$ cat src/rtl/wb_arbiter.sv
// Two-master Wishbone arbiter: round-robin grant per bus cycle, tenancy held while
// the owner keeps cyc high, with a no-ack watchdog that ends a stalled tenancy with err.
module wb_arbiter #(
  parameter int unsigned TIMEOUT = 255
) (
  input  logic        clk_i,
  input  logic        rst_i,
  input  logic [31:0] m0_adr_i,
  input  logic        m0_cyc_i,
  input  logic        m0_stb_i,
  input  logic [1:0]  m0_sel_i,
  output logic [15:0] m0_dat_o,
  output logic        m0_ack_o,
  output logic        m0_err_o,
  input  logic [31:0] m1_adr_i,
  input  logic [15:0] m1_dat_i,
  input  logic        m1_we_i,
  input  logic [1:0]  m1_sel_i,
  input  logic        m1_cyc_i,
  input  logic        m1_stb_i,
  output logic [15:0] m1_dat_o,
  output logic        m1_ack_o,
  output logic        m1_err_o,
  output logic [31:0] wb_adr_o,
  output logic [15:0] wb_dat_o,
  output logic        wb_we_o,
  output logic [1:0]  wb_sel_o,
  output logic        wb_cyc_o,
  output logic        wb_stb_o,
  input  logic [15:0] wb_dat_i,
  input  logic        wb_ack_i
);

  typedef enum logic [1:0] {IDLE, GRANT0, GRANT1, ERR} state_t;

  localparam logic [7:0] TMO_LAST = 8'(TIMEOUT - 1);

  state_t     state, state_nxt;
  logic       last, last_nxt;
  logic [7:0] tmo, tmo_nxt;
  logic       err_pend, err_pend_nxt;
  logic       own_cyc, own_stb;

  // In GRANTn and ERR the owner is always the most recent winner.
  assign own_cyc = last ? m1_cyc_i : m0_cyc_i;
  assign own_stb = last ? m1_stb_i : m0_stb_i;

  always_ff @(posedge clk_i) begin
    if (rst_i) begin
      state    <= IDLE;
      last     <= 1'b1;
      tmo      <= 8'd0;
      err_pend <= 1'b0;
    end else begin
      state    <= state_nxt;
      last     <= last_nxt;
      tmo      <= tmo_nxt;
      err_pend <= err_pend_nxt;
    end
  end

  always_comb begin
    state_nxt    = state;
    last_nxt     = last;
    tmo_nxt      = tmo;
    err_pend_nxt = 1'b0;
    unique case (state)
      IDLE: begin
        tmo_nxt = 8'd0;
        if (m0_cyc_i && (!m1_cyc_i || last)) begin
          state_nxt = GRANT0;
          last_nxt  = 1'b0;
        end else if (m1_cyc_i) begin
          state_nxt = GRANT1;
          last_nxt  = 1'b1;
        end
      end
      GRANT0, GRANT1: begin
        // The watchdog takes priority over a release in the same cycle.
        if (own_stb && !wb_ack_i) begin
          if (tmo == TMO_LAST) begin
            state_nxt    = ERR;
            err_pend_nxt = 1'b1;
            tmo_nxt      = 8'd0;
          end else begin
            tmo_nxt = tmo + 8'd1;
            if (!own_cyc) state_nxt = IDLE;
          end
        end else begin
          tmo_nxt = 8'd0;
          if (!own_cyc) state_nxt = IDLE;
        end
      end
      ERR: begin
        tmo_nxt = 8'd0;
        if (!own_cyc) state_nxt = IDLE;
      end
      default: state_nxt = IDLE;
    endcase
  end

  always_comb begin
    wb_adr_o = 32'd0;
    wb_dat_o = 16'd0;
    wb_we_o  = 1'b0;
    wb_sel_o = 2'd0;
    wb_cyc_o = 1'b0;
    wb_stb_o = 1'b0;
    m0_dat_o = 16'd0;
    m0_ack_o = 1'b0;
    m0_err_o = 1'b0;
    m1_dat_o = 16'd0;
    m1_ack_o = 1'b0;
    m1_err_o = 1'b0;
    unique case (state)
      GRANT0: begin
        wb_adr_o = m0_adr_i;
        wb_sel_o = m0_sel_i;
        wb_cyc_o = m0_cyc_i;
        wb_stb_o = m0_stb_i;
        m0_ack_o = wb_ack_i;
        m0_dat_o = wb_dat_i;
      end
      GRANT1: begin
        wb_adr_o = m1_adr_i;
        wb_dat_o = m1_dat_i;
        wb_we_o  = m1_we_i;
        wb_sel_o = m1_sel_i;
        wb_cyc_o = m1_cyc_i;
        wb_stb_o = m1_stb_i;
        m1_ack_o = wb_ack_i;
        m1_dat_o = wb_dat_i;
      end
      ERR: begin
        m0_err_o = err_pend & ~last;
        m1_err_o = err_pend & last;
      end
      default: ;
    endcase
  end

endmodule

$ cat config.mk
export PLATFORM = asap7
export DESIGN_NAME = wb_arbiter
export DESIGN_NICKNAME = d
export VERILOG_FILES = /design/src/rtl/wb_arbiter.sv
export SDC_FILE = /design/constraint.sdc
export NUM_CORES = 1
export LEC_CHECK = 0
export ABC_CLOCK_PERIOD_IN_PS = 380
export BUFFER_PORTS_ARGS = -buffer_cell BUFx2_ASAP7_75t_R
export CAP_MARGIN = 20
export CORE_MARGIN = 1.5
export CORE_UTILIZATION = 30
export CORNER = WC
export CTS_CLUSTER_DIAMETER = 25
export CTS_CLUSTER_SIZE = 14
export DETAILED_ROUTE_END_ITERATION = 8
export PLACE_DENSITY = 0.81
export SKIP_CTS_REPAIR_TIMING = 1
export SLEW_MARGIN = 20
export SYNTH_ARGS = -nofsm -noshare
export SYNTH_HDL_FRONTEND = slang
export SYNTH_SLANG_ARGS = --single-unit
$ cat constraint.sdc
# times in ps, capacitances in fF
create_clock -name clk_i -period 380 [get_ports clk_i]
set_input_delay 19 -clock clk_i [delete_from_list [all_inputs] [get_ports clk_i]]
set_output_delay 19 -clock clk_i [all_outputs]
set_load 1 [all_outputs]
# After elaboration in Yosys (flattened, before gate mapping)
# Cells that the tools add are included.
# op_classes
addsub	1
n_bitwise	5
mux	26
eq_ne	5
reduce_logical	11
# op_table
cell	count
one-hot mux 32 bit (2 select lines)	1
two-way mux 16 bit	3
two-way mux 8 bit	2
one-hot mux 8 bit (2 select lines)	1
two-way mux 1 bit	10
two-way mux 2 bit	5
adder 8 x 1 -> 8 bit, second input constant	1
== test 8 bit, second input constant	1
one-hot mux 2 bit (3 select lines)	1
== test 2 bit, second input constant	2
one-hot mux 1 bit (2 select lines)	2
one-hot mux 2 bit (2 select lines)	1
OR reduction 2 bit	2
inequality test 3 bit, second input constant	1
NOT 1 bit	3
OR reduction 3 bit	1
AND 1 bit	2
== test 2 x 1 -> 1 bit, second input constant	1
logical AND 1 bit	2
logical NOT 1 bit	2
logical NOT 2 bit	1
AND reduction 2 bit	1
nonzero test 2 bit	1
logical OR 1 bit	1
# word_totals
ff_bits	12
output_inout_bits	89
word_cells	52
input_bits	108

# Longest topological paths before layout
# Gate-level depths: netlist of the first run.
# logic_depth
depth_word	5
ltp_mapped	6
mapped_depth_nobuf	4

# Worst setup path before layout of the first run
# Ideal clock, no wire load.
# synth_path
path_type	register -> register
startpoint	register tmo[3]
endpoint	register tmo[6]
path_buffers	1
path_stages_with_launch	6
required_ps	372.1
t_arrival_ps	366.1
setup_time_ps	7.9
synth_period_minus_slack_ps	374.1
setup_slack_ps	5.9
path_cell_list	DFFHQNx1 > OR4x1 > OR5x1 > AND4x2 > OA211x2 > BUFx6f
# synth_via
elab_chain_cells	4
word_cells_on_any_way	5
cone_classes	add/sub: 1; eq/ne: 1; mux: 3
# synth_lines
element	line	rtl
start, declared	40	logic [7:0] tmo, tmo_nxt;
start signal, assigned	57	tmo <= tmo_nxt;
adder 8 x 1 -> 8 bit / == test 8 bit (equally long branches)	86, 81	
two-way mux 8 bit *	81	if (tmo == TMO_LAST) begin
two-way mux 8 bit *	80	if (own_stb && !wb_ack_i) begin
one-hot mux 8 bit (2 select lines) *	67	unique case (state)
# Mark *: on every way between the ends. The rest lies on a longest branch, timed or not.
# A chain may end at the register's enable or synchronous reset.

# Worst setup path after layout of the first run
# layout_path
startpoint	register state[1]
endpoint	register tmo[7]
# layout_via
elab_chain_cells	3
word_cells_on_any_way	7
cone_classes	eq/ne: 3; mux: 1; reduce/logical: 3
# layout_lines
element	line	rtl
start, declared	38	state_t state, state_nxt;
start signal, assigned	55	state <= state_nxt;
== test 2 bit, or another cell as far along	67	
OR reduction 2 bit, on equally long branches	--	
one-hot mux 8 bit (2 select lines) *	67	
# Marks and branches as above.

==> flow_metrics.env, run 1 <==
export IMPL_fin_crit_sh=1.011
export IMPL_power_mw=0.1757
export IMPL_ys_ff_latch=12
export IMPL_vias_per_cell=6.575
export IMPL_violations="setup timing"
export IMPL_insertion_delay_ps=60
export IMPL_synth_top_area_frac=0.2580
export IMPL_ioPinCount=197
export IMPL_core_rowCount=29
export IMPL_hold_path_class="primary input to register"
export IMPL_routedWlPerCell_um=2.336
export IMPL_r2r_setup_slack_ps=-4
export IMPL_drtIter0Drc=105
export IMPL_fin_util=0.5924
export IMPL_holdPathStages=3
export IMPL_power_frac_seq=0.192
export IMPL_switchingPower_mw=0.06336
export IMPL_p_sw_frac=0.3607
export IMPL_worstMarginPinSlew_ps=90.31
export IMPL_grt_max_degree=41
export IMPL_slew_violations=0
export IMPL_die_area_sq_um=124.7
export IMPL_slew_headroom=0.7178
export IMPL_port_buffer_count=196
export IMPL_ant_nets=0
export IMPL_drv_cap=0
export IMPL_fin_crit_ps=384.1
export IMPL_ir_worst_vdd_mv=1.649
export IMPL_yosys_area_top_type="AND3x1"
export IMPL_placedInstanceArea_sq_um=35.06
export IMPL_design_area_sq_um=37.57
export IMPL_cp_startpoint="state[1]$_SDFFE_PP0P_"
export IMPL_r2r_end="tmo[7]$_SDFF_PP0_"
export IMPL_p_clk_frac=0.112
export IMPL_grt_ovfl_total=0
export IMPL_setup_tns_ps=-13.69
export IMPL_layout_nets=489
export IMPL_syn_nets=290
export IMPL_start_kind="register"
export IMPL_root_buffer="BUFx2"
export IMPL_syn_avg_cell_area_sq_um=0.1099
export IMPL_grt_usage=0.08640
export IMPL_rsz0062_at_grt="true"
export IMPL_cts_sinks=12
export IMPL_worst_r2r_path_depth=5
export IMPL_setup_slack_ps=-4.149
export IMPL_finalHoldViolCount=0
export IMPL_cts_tree="built"
export IMPL_combPwrFrac=0.695
export IMPL_drt_wl_total_um=1023
export IMPL_numCtsBuffers=3
export IMPL_gp_congestion=0.5264
export IMPL_critPathKind="register to register"
export IMPL_drc_errors=0
export IMPL_path_clk_slew_ps=34
export IMPL_critPathRequiredTime_ps=422
export IMPL_vias=2880
export IMPL_seq_area_frac_synth=0.1749
export IMPL_intPower_mw=0.1117
export IMPL_cp_max_fo=8
export IMPL_core_sq_um=63.42
export IMPL_synth_area_top_cells="AND3x1, AO22x1, DFFHQNx1"
export IMPL_holdPathEnd="last$_SDFFE_PP1P_"
export IMPL_n_antenna_cell=0
export IMPL_reg2reg_from="state[1]$_SDFFE_PP0P_"
export IMPL_synth_cells=182
export IMPL_setup_viol=6
export IMPL_outcome="finished, violations left"
export IMPL_p_leak_nw=563.9
export IMPL_endpoint_kind="register"
export IMPL_netlist_area_sq_um=20.00
export IMPL_drive_gt1_frac=0.6632
export IMPL_hpwl_um=833.2
export IMPL_fin_worst_skew_ps=5.121
export IMPL_fp_dieW_um=11.17
export IMPL_cts_htree_levels=1
export IMPL_cts_buffer_depth=2
export IMPL_area_delta_synth_final_pct=87.83
export IMPL_worstPathArrival_ps=426
export IMPL_holdCritStartpoint="rst_i"
export IMPL_first_pass_iters=3
export IMPL_grt_pass1_wl_um=1363
export IMPL_die_h_um=11.17
export IMPL_p_per_area_nw_per_um2=4675
export IMPL_grt_pass1_vias=2480
export IMPL_start_util=0.3154
export IMPL_yosysWarnings=1
export IMPL_fmax_mhz=2603
export IMPL_synth_cell_types=25
## cell usage in the layout, fill, tap and decap left out, types with 5 or more instances in the layout
master / n
AND2x2: 5
AND3x1: 59
AO22x1: 25
AO22x2: 11
BUFx2: 189
BUFx3: 21
DFFHQNx1: 11
INVx1: 8
NAND2x1: 6
## Yosys cell counts, drive strengths merged
master   n
AND2     7
AND3    60
AND4     2
AO21     1
AO22    36
AO221    1
AOI21    3
BUF     22
DFFHQN  12
INV     10
NAND2    6
NOR2     1
OA211    4
OAI21    4
OR2      3
OR3      3
OR4      3
OR5      2
XOR2     2
## sequential cells by signal, indices dropped and copies added (netlist names)
signal    count
err_pend      1
tmo           8
state         2
last          1
## layer usage
layer / GRT usage / up-vias / wire length, um
M7: 0 / - / 0
M6: 0 / 0 / 0
M5: 0.04300 / 0 / 90
M4: 0.04454 / 97 / 166
M3: 0.1639 / 280 / 450
M2: 0.1712 / 1423 / 315
M1: - / 1080 / -
## cell families (layout without fill, tap and decap cells)
| group | Yosys count | after routing | synth area share |
|---|---|---|---|
| buf+inv | 32 | 229 | 0.1071 |
| simple gates | 87 | 88 | 0.3899 |
| compound gates | 49 | 49 | 0.3120 |
| xor+xnor | 2 | 2 | 0.01603 |
| flops | 12 | 12 | 0.1749 |
## worst max-delay path, stage by stage (launching register included)
cell and delay (ps):
DFFHQNx1 111, BUFx3 45, XOR2x2 46, OA211x2 43, AND4x2 73, AND3x2 47
## power groups by stage
stage	Sequential (mW)	Combinational (mW)	Clock (mW)
detailed placement	0.0346	0.105	0
floorplan	0.0334	0.0594	0
global placement	0.0346	0.104	0
global route	0.0339	0.127	0.0207
CTS	0.0334	0.106	0.0198
finish	0.0338	0.122	0.0198
## stage by stage
step | hold slack (ps) | setup WS (ps) | cells
after floorplan | 36.60 | 5.937 | 182
after global placement | 72.99 | 31.63 | 422
after detailed placement | 74.36 | 29.34 | 422
after CTS | 5.054 | -38.69 | 426
after global routing | 3.941 | -12.84 | 438
final | 5.698 | -4.149 | 438
## layout make-up
type | instances | area [sq um]
Tap cell | 58 | 1.691
Fill cell | 351 | 25.85
Timing Repair Buffer | 215 | 16.71
Clock buffer | 4 | 0.3353
Sequential cell | 12 | 3.514
Multi-Input combinational cell | 139 | 14.84
Inverter | 10 | 0.4811
## worst max-delay path by stage
stage	cells after the start	end	slack [ps]
finish	5	tmo[7]$_SDFF_PP0_	-4
floorplan	5	tmo[6]$_SDFF_PP0_	6
global route	5	tmo[4]$_SDFF_PP0_	-13
detailed placement	4	tmo[7]$_SDFF_PP0_	29
global placement	4	tmo[7]$_SDFF_PP0_	32
CTS	5	wb_adr_o[17]	-39
(Power assumes the default switching activity.)
==> inputs of run 2 (changes only) <==
Settings changed: HOLD_SLACK_MARGIN set to 6.0.
==> run 2 against run 1 <==
  * The flow still finishes with violations (setup timing)
  * Maximum frequency rose by 0.12%
  * Via count fell by 0.94%
  * Sequential share of layout area barely moved
  * Power barely moved
  * Global-route usage did not move
  * Count of clock-buffer cells in the layout did not move
  * First-iteration DRC count fell by 27%
  * Final area rose by 0.19%
  * Sequential cell count did not move
  * Routed wire length fell by 0.20%
  * Die area did not move
  * Critical endpoint unchanged
==> flow_metrics.env, run 2 (same netlist as run 1, synthesis figures left out) <==
export IMPL_crit_path_max_incr_delay_ps=111
export IMPL_setup_viol=6
export IMPL_start_kind="register"
export IMPL_largest_register="tmo"
export IMPL_drc_errors=0
export IMPL_slowest_stage="DFFHQNx1"
export IMPL_drv_cap=0
export IMPL_root_buffer="BUFx2"
export IMPL_final_cell_mix="BUFx2, AND3x1, AO22x1"
export IMPL_endpoint_kind="register"
export IMPL_cts_htree_levels=1
export IMPL_wl_m2_um=312
export IMPL_ioPinCount=197
export IMPL_routedWlPerCell_um=2.326
export IMPL_critPathRequiredTime_ps=422
export IMPL_worstMarginPinSlew_ps=90.80
export IMPL_setup_slack_ps=-3.679
export IMPL_cp_max_fo=8
export IMPL_reg2reg_from="state[1]$_SDFFE_PP0P_"
export IMPL_holdPathStages=3
export IMPL_holdCritStartpoint="m1_cyc_i"
export IMPL_mostFrequentLayoutCell="BUFx2"
export IMPL_grt_pass1_vias=2480
export IMPL_path_clk_slew_ps=34
export IMPL_path_delay_family="simple AND/OR/NAND/NOR gates"
export IMPL_core_rowCount=29
export IMPL_holdPathEnd="last$_SDFFE_PP1P_"
export IMPL_cts_buffer_depth=2
export IMPL_hold_path_class="primary input to register"
export IMPL_r2r_end="tmo[7]$_SDFF_PP0_"
export IMPL_fin_crit_sh=1.010
export IMPL_rsz0062_at_grt="true"
export IMPL_p_leak_nw=564.8
export IMPL_grt_max_degree=41
export IMPL_gp_congestion=0.5264
export IMPL_drive_gt1_frac=0.6640
export IMPL_ant_nets=0
export IMPL_violations="setup timing"
export IMPL_fin_util=0.5936
export IMPL_pre_cts_ws_ps=29.34
export IMPL_worstPathArrival_ps=425
export IMPL_area_delta_synth_final_pct=88.19
export IMPL_cts_tree="built"
export IMPL_outcome="finished, violations left"
export IMPL_die_area_sq_um=124.7
export IMPL_r2r_setup_slack_ps=-4
export IMPL_core_sq_um=63.42
export IMPL_m4_length_um=164
export IMPL_layout_nets=490
export IMPL_first_pass_iters=4
export IMPL_numCtsBuffers=3
export IMPL_vias_per_cell=6.499
export IMPL_ir_worst_vdd_mv=1.650
export IMPL_largest_reg_flops=8
export IMPL_reg_largest_list="tmo (8), state (2)"
export IMPL_n_antenna_cell=0
export IMPL_m3WireLength_um=453
export IMPL_slew_violations=0
export IMPL_grt_usage=0.08640
export IMPL_fmax_mhz=2606
export IMPL_finalHoldViolCount=0
export IMPL_crit_buf_inv=1
export IMPL_cts_sinks=12
export IMPL_port_buffer_count=196
export IMPL_fin_crit_ps=383.7
export IMPL_start_util=0.3154
export IMPL_grt_pass1_wl_um=1363
export IMPL_die_h_um=11.17
export IMPL_vias=2853
export IMPL_p_per_area_nw_per_um2=4668
export IMPL_hpwl_um=833.2
export IMPL_grt_ovfl_total=0
export IMPL_drtIter0Drc=77
export IMPL_insertion_delay_ps=60
export IMPL_critPathKind="register to register"
export IMPL_worst_r2r_path_depth=5
export IMPL_slew_headroom=0.7162
export IMPL_drt_wl_total_um=1021
export IMPL_fin_worst_skew_ps=4.873
export IMPL_fp_dieW_um=11.17
export IMPL_path_cells="BUFx3, XOR2x2, OA211x2, AND4x2, AND3x2"
[run 2: changes by cell type in the layout (fill, tap and decap cells not counted)]
cell   previous run  this run
BUFx2           189       190
[run 2: layer usage]
metal	part of all wire	up-vias	global-route usage
M1	-	1082	-
M2	0.31	1401	0.1712
M3	0.44	273	0.1639
M4	0.16	97	0.04454
M5	0.088	0	0.04300
M6	0	0	0
M7	0	-	0
[run 2: where the power goes]
part	internal [mW]	switching, mW
sequential	0.0316	0.00218
clock	0.0100	0.00970
combinational	0.0702	0.0515
total	0.112	0.0633
[run 2: area by class of cell]
type,instances,area [sq um]
Timing Repair Buffer,216,16.78
Multi-Input combinational cell,139,14.84
Fill cell,352,25.78
Tap cell,58,1.691
Clock buffer,4,0.3353
Sequential cell,12,3.514
Inverter,10,0.4811
[run 2: worst max-delay path by stage]
stage / start / end / slack (ps) / depth (start not counted)
3_5_place_dp: state[0]$_SDFFE_PP0P_ / tmo[7]$_SDFF_PP0_ / 29 / 4
2_1_floorplan: tmo[3]$_SDFF_PP0_ / tmo[6]$_SDFF_PP0_ / 6 / 5
4_1_cts: state[0]$_SDFFE_PP0P_ / wb_adr_o[17] / -39 / 5
5_1_grt: state[1]$_SDFFE_PP0P_ / tmo[4]$_SDFF_PP0_ / -13 / 5
6_report: state[1]$_SDFFE_PP0P_ / tmo[7]$_SDFF_PP0_ / -4 / 5
3_3_place_gp: state[0]$_SDFFE_PP0P_ / tmo[7]$_SDFF_PP0_ / 32 / 4
[run 2: metrics by stage]
stage | cell area (sq um) | setup TNS (ps) | total power [mW] | instances | hold WS [ps]
6_report | 37.65 | -10.65 | 0.1757 | 439 | 10.77
5_1_grt | 37.65 | -171.4 | 0.1822 | 439 | 9.920
4_1_cts | 35.40 | -1239 | 0.1589 | 426 | 5.054
3_5_place_dp | 35.06 | 0 | 0.1401 | 422 | 74.36
3_3_place_gp | 35.06 | 0 | 0.1390 | 422 | 72.99
2_1_floorplan | 20.00 | 0 | 0.09284 | 182 | 36.60
[run 2: worst reg2reg max path: cells and delay by family (launching register included)]
family,cells,stage delay [ps]
DFF,1,111
and+or+nand+nor,2,120
AOI/OAI and AO/OA,1,43
buffers and inverters,1,45
xor gates and xnor gates,1,46
==> inputs of run 3 (changes only) <==
Settings changed: ABC_CLOCK_PERIOD_IN_PS 380 to 410, PLACE_DENSITY 0.81 to 0.78.
Clock period 380 ps to 410 ps, I/O delays scaled along.
==> run 3 against run 2 <==
  * The flow now finishes without violations
  * Sequential cell count stayed put
  * Global-route usage hardly changed
  * First-iteration DRC count is 21% lower
  * Utilization is 3.3 points lower
  * Sequential power is 8.0% lower
  * Final cell count is 3.0% lower
  * Critical path type is now register to primary output
  * Critical endpoint is now wb_adr_o[15]
==> flow_metrics.env, run 3 (same netlist as run 1, synthesis figures left out) <==
export IMPL_grt_pass1_vias=2470
export IMPL_worstMarginPinSlew_ps=109.9
export IMPL_m4_length_um=160
export IMPL_pre_cts_ws_ps=41.35
export IMPL_crit_buf_inv=3
export IMPL_area_delta_synth_final_pct=77.62
export IMPL_multi_input_area_sq_um=14.51
export IMPL_grt_usage=0.08590
export IMPL_p_leak_nw=493.7
export IMPL_critPathKind="register to primary output"
export IMPL_slew_headroom=0.6565
export IMPL_reg_largest_list="tmo (8), state (2)"
export IMPL_drt_wl_total_um=969
export IMPL_switchingPower_mw=0.05529
export IMPL_core_rowCount=29
export IMPL_r2r_end="tmo[7]$_SDFF_PP0_"
export IMPL_ant_nets=0
export IMPL_cts_buffer_depth=2
export IMPL_wl_m2_um=303
export IMPL_numCtsBuffers=3
export IMPL_fp_dieW_um=11.17
export IMPL_holdPathEnd="err_pend$_SDFF_PP0_"
export IMPL_cts_tree="built"
export IMPL_fin_util=0.5602
export IMPL_crit_path_max_incr_delay_ps=94
export IMPL_highest_layer="M5"
export IMPL_drtIter0Drc=61
export IMPL_fin_cells=426
export IMPL_rsz0062_at_grt="false"
export IMPL_reg2reg_from="state[0]$_SDFFE_PP0P_"
export IMPL_die_area_sq_um=124.7
export IMPL_path_clk_slew_ps=36
export IMPL_first_pass_iters=3
export IMPL_placedInstanceArea_sq_um=34.85
export IMPL_power_frac_seq=0.211
export IMPL_start_util=0.3154
export IMPL_fillers=370
export IMPL_drc_errors=0
export IMPL_fin_crit_sh=0.9553
export IMPL_worstPathArrival_ps=371
export IMPL_hpwl_um=829.8
export IMPL_n_antenna_cell=0
export IMPL_cts_sinks=12
export IMPL_holdPathStages=4
export IMPL_hold_path_class="primary input to register"
export IMPL_path_cells="BUFx6f, INVx2, AND2x6, AO22x1, BUFx2"
export IMPL_critPathRequiredTime_ps=390
export IMPL_mostFrequentLayoutCell="BUFx2"
export IMPL_drv_cap=0
export IMPL_final_cell_mix="BUFx2, AND3x1, AO22x1"
export IMPL_vias_per_cell=6.256
export IMPL_power_mw=0.1477
export IMPL_seq_area_sq_um=3.514
export IMPL_routedWlPerCell_um=2.275
export IMPL_fmax_mhz=2553
export IMPL_ioPinCount=197
export IMPL_placedCellCount=420
export IMPL_p_clk_frac=0.126
export IMPL_finalHoldViolCount=0
export IMPL_fin_worst_skew_ps=4.343
export IMPL_endpoint_kind="primary output"
export IMPL_cp_max_fo=36
export IMPL_hold_slack_ps=24.26
export IMPL_port_buffer_count=196
export IMPL_setup_slack_ps=18.31
export IMPL_core_sq_um=63.42
export IMPL_largest_register="tmo"
export IMPL_worst_r2r_path_depth=4
export IMPL_fin_crit_ps=391.7
export IMPL_p_per_area_nw_per_um2=4156
export IMPL_cts_htree_levels=1
export IMPL_largest_reg_flops=8
export IMPL_outcome="complete, no violations"
export IMPL_grt_max_degree=38
export IMPL_ir_worst_vdd_mv=1.159
export IMPL_holdCritStartpoint="wb_ack_i"
export IMPL_gp_congestion=0.5330
export IMPL_m3WireLength_um=408
export IMPL_start_kind="register"
export IMPL_die_h_um=11.17
export IMPL_slowest_stage="DFFHQNx1"
export IMPL_slew_violations=0
export IMPL_layout_nets=477
export IMPL_setup_viol=0
export IMPL_intPower_mw=0.09189
export IMPL_vias=2665
export IMPL_path_delay_family="buffers and inverters"
export IMPL_grt_ovfl_total=0
export IMPL_setup_tns_ps=0
export IMPL_r2r_setup_slack_ps=38
export IMPL_grt_pass1_wl_um=1362
export IMPL_root_buffer="BUFx2"
export IMPL_combPwrFrac=0.664
export IMPL_p_sw_frac=0.3744
export IMPL_insertion_delay_ps=61
export IMPL_drive_gt1_frac=0.6223
export IMPL_design_area_sq_um=35.53
run 3: layout make-up:
cell class / count / share of cell area
repair buffers: 204 / 0.4227
multi-input cells: 138 / 0.4083
flip-flops and latches: 12 / 0.09889
well taps: 58 / 0.04760
inverters: 10 / 0.01313
clock buffers: 4 / 0.009438
run 3: tightest hold or removal path, delay by kind of cell:
family                 cells  cell delay (ps)
buffers and inverters      2               41
and+or+nand+nor            2               49
run 3: how the worst max path moves through the flow:
stage	from	to	slack, ps	depth (start not counted)
6_report	state[1]$_SDFFE_PP0P_	wb_adr_o[15]	18	5
3_3_place_gp	state[0]$_SDFFE_PP0P_	tmo[7]$_SDFF_PP0_	47	4
5_1_grt	state[1]$_SDFFE_PP0P_	wb_adr_o[15]	3	5
4_1_cts	state[1]$_SDFFE_PP0P_	wb_adr_o[15]	-17	4
3_5_place_dp	state[0]$_SDFFE_PP0P_	tmo[7]$_SDFF_PP0_	41	4
2_1_floorplan	tmo[3]$_SDFF_PP0_	tmo[6]$_SDFF_PP0_	36	5
run 3: layer usage:
| metal | up-vias | GRT usage |
|---|---|---|
| M1 | 1055 | - |
| M2 | 1272 | 0.1699 |
| M3 | 236 | 0.1587 |
| M4 | 102 | 0.04616 |
| M5 | 0 | 0.04700 |
| M6 | 0 | 0 |
| M7 | - | 0 |
run 3: power by group through the flow:
stage	Sequential (mW)	Combinational (mW)	Clock, mW
4_1_cts	0.0311	0.0971	0.0187
6_report	0.0311	0.0980	0.0186
3_3_place_gp	0.0321	0.0961	0
5_1_grt	0.0312	0.103	0.0199
3_5_place_dp	0.0321	0.0969	0
2_1_floorplan	0.0310	0.0551	0
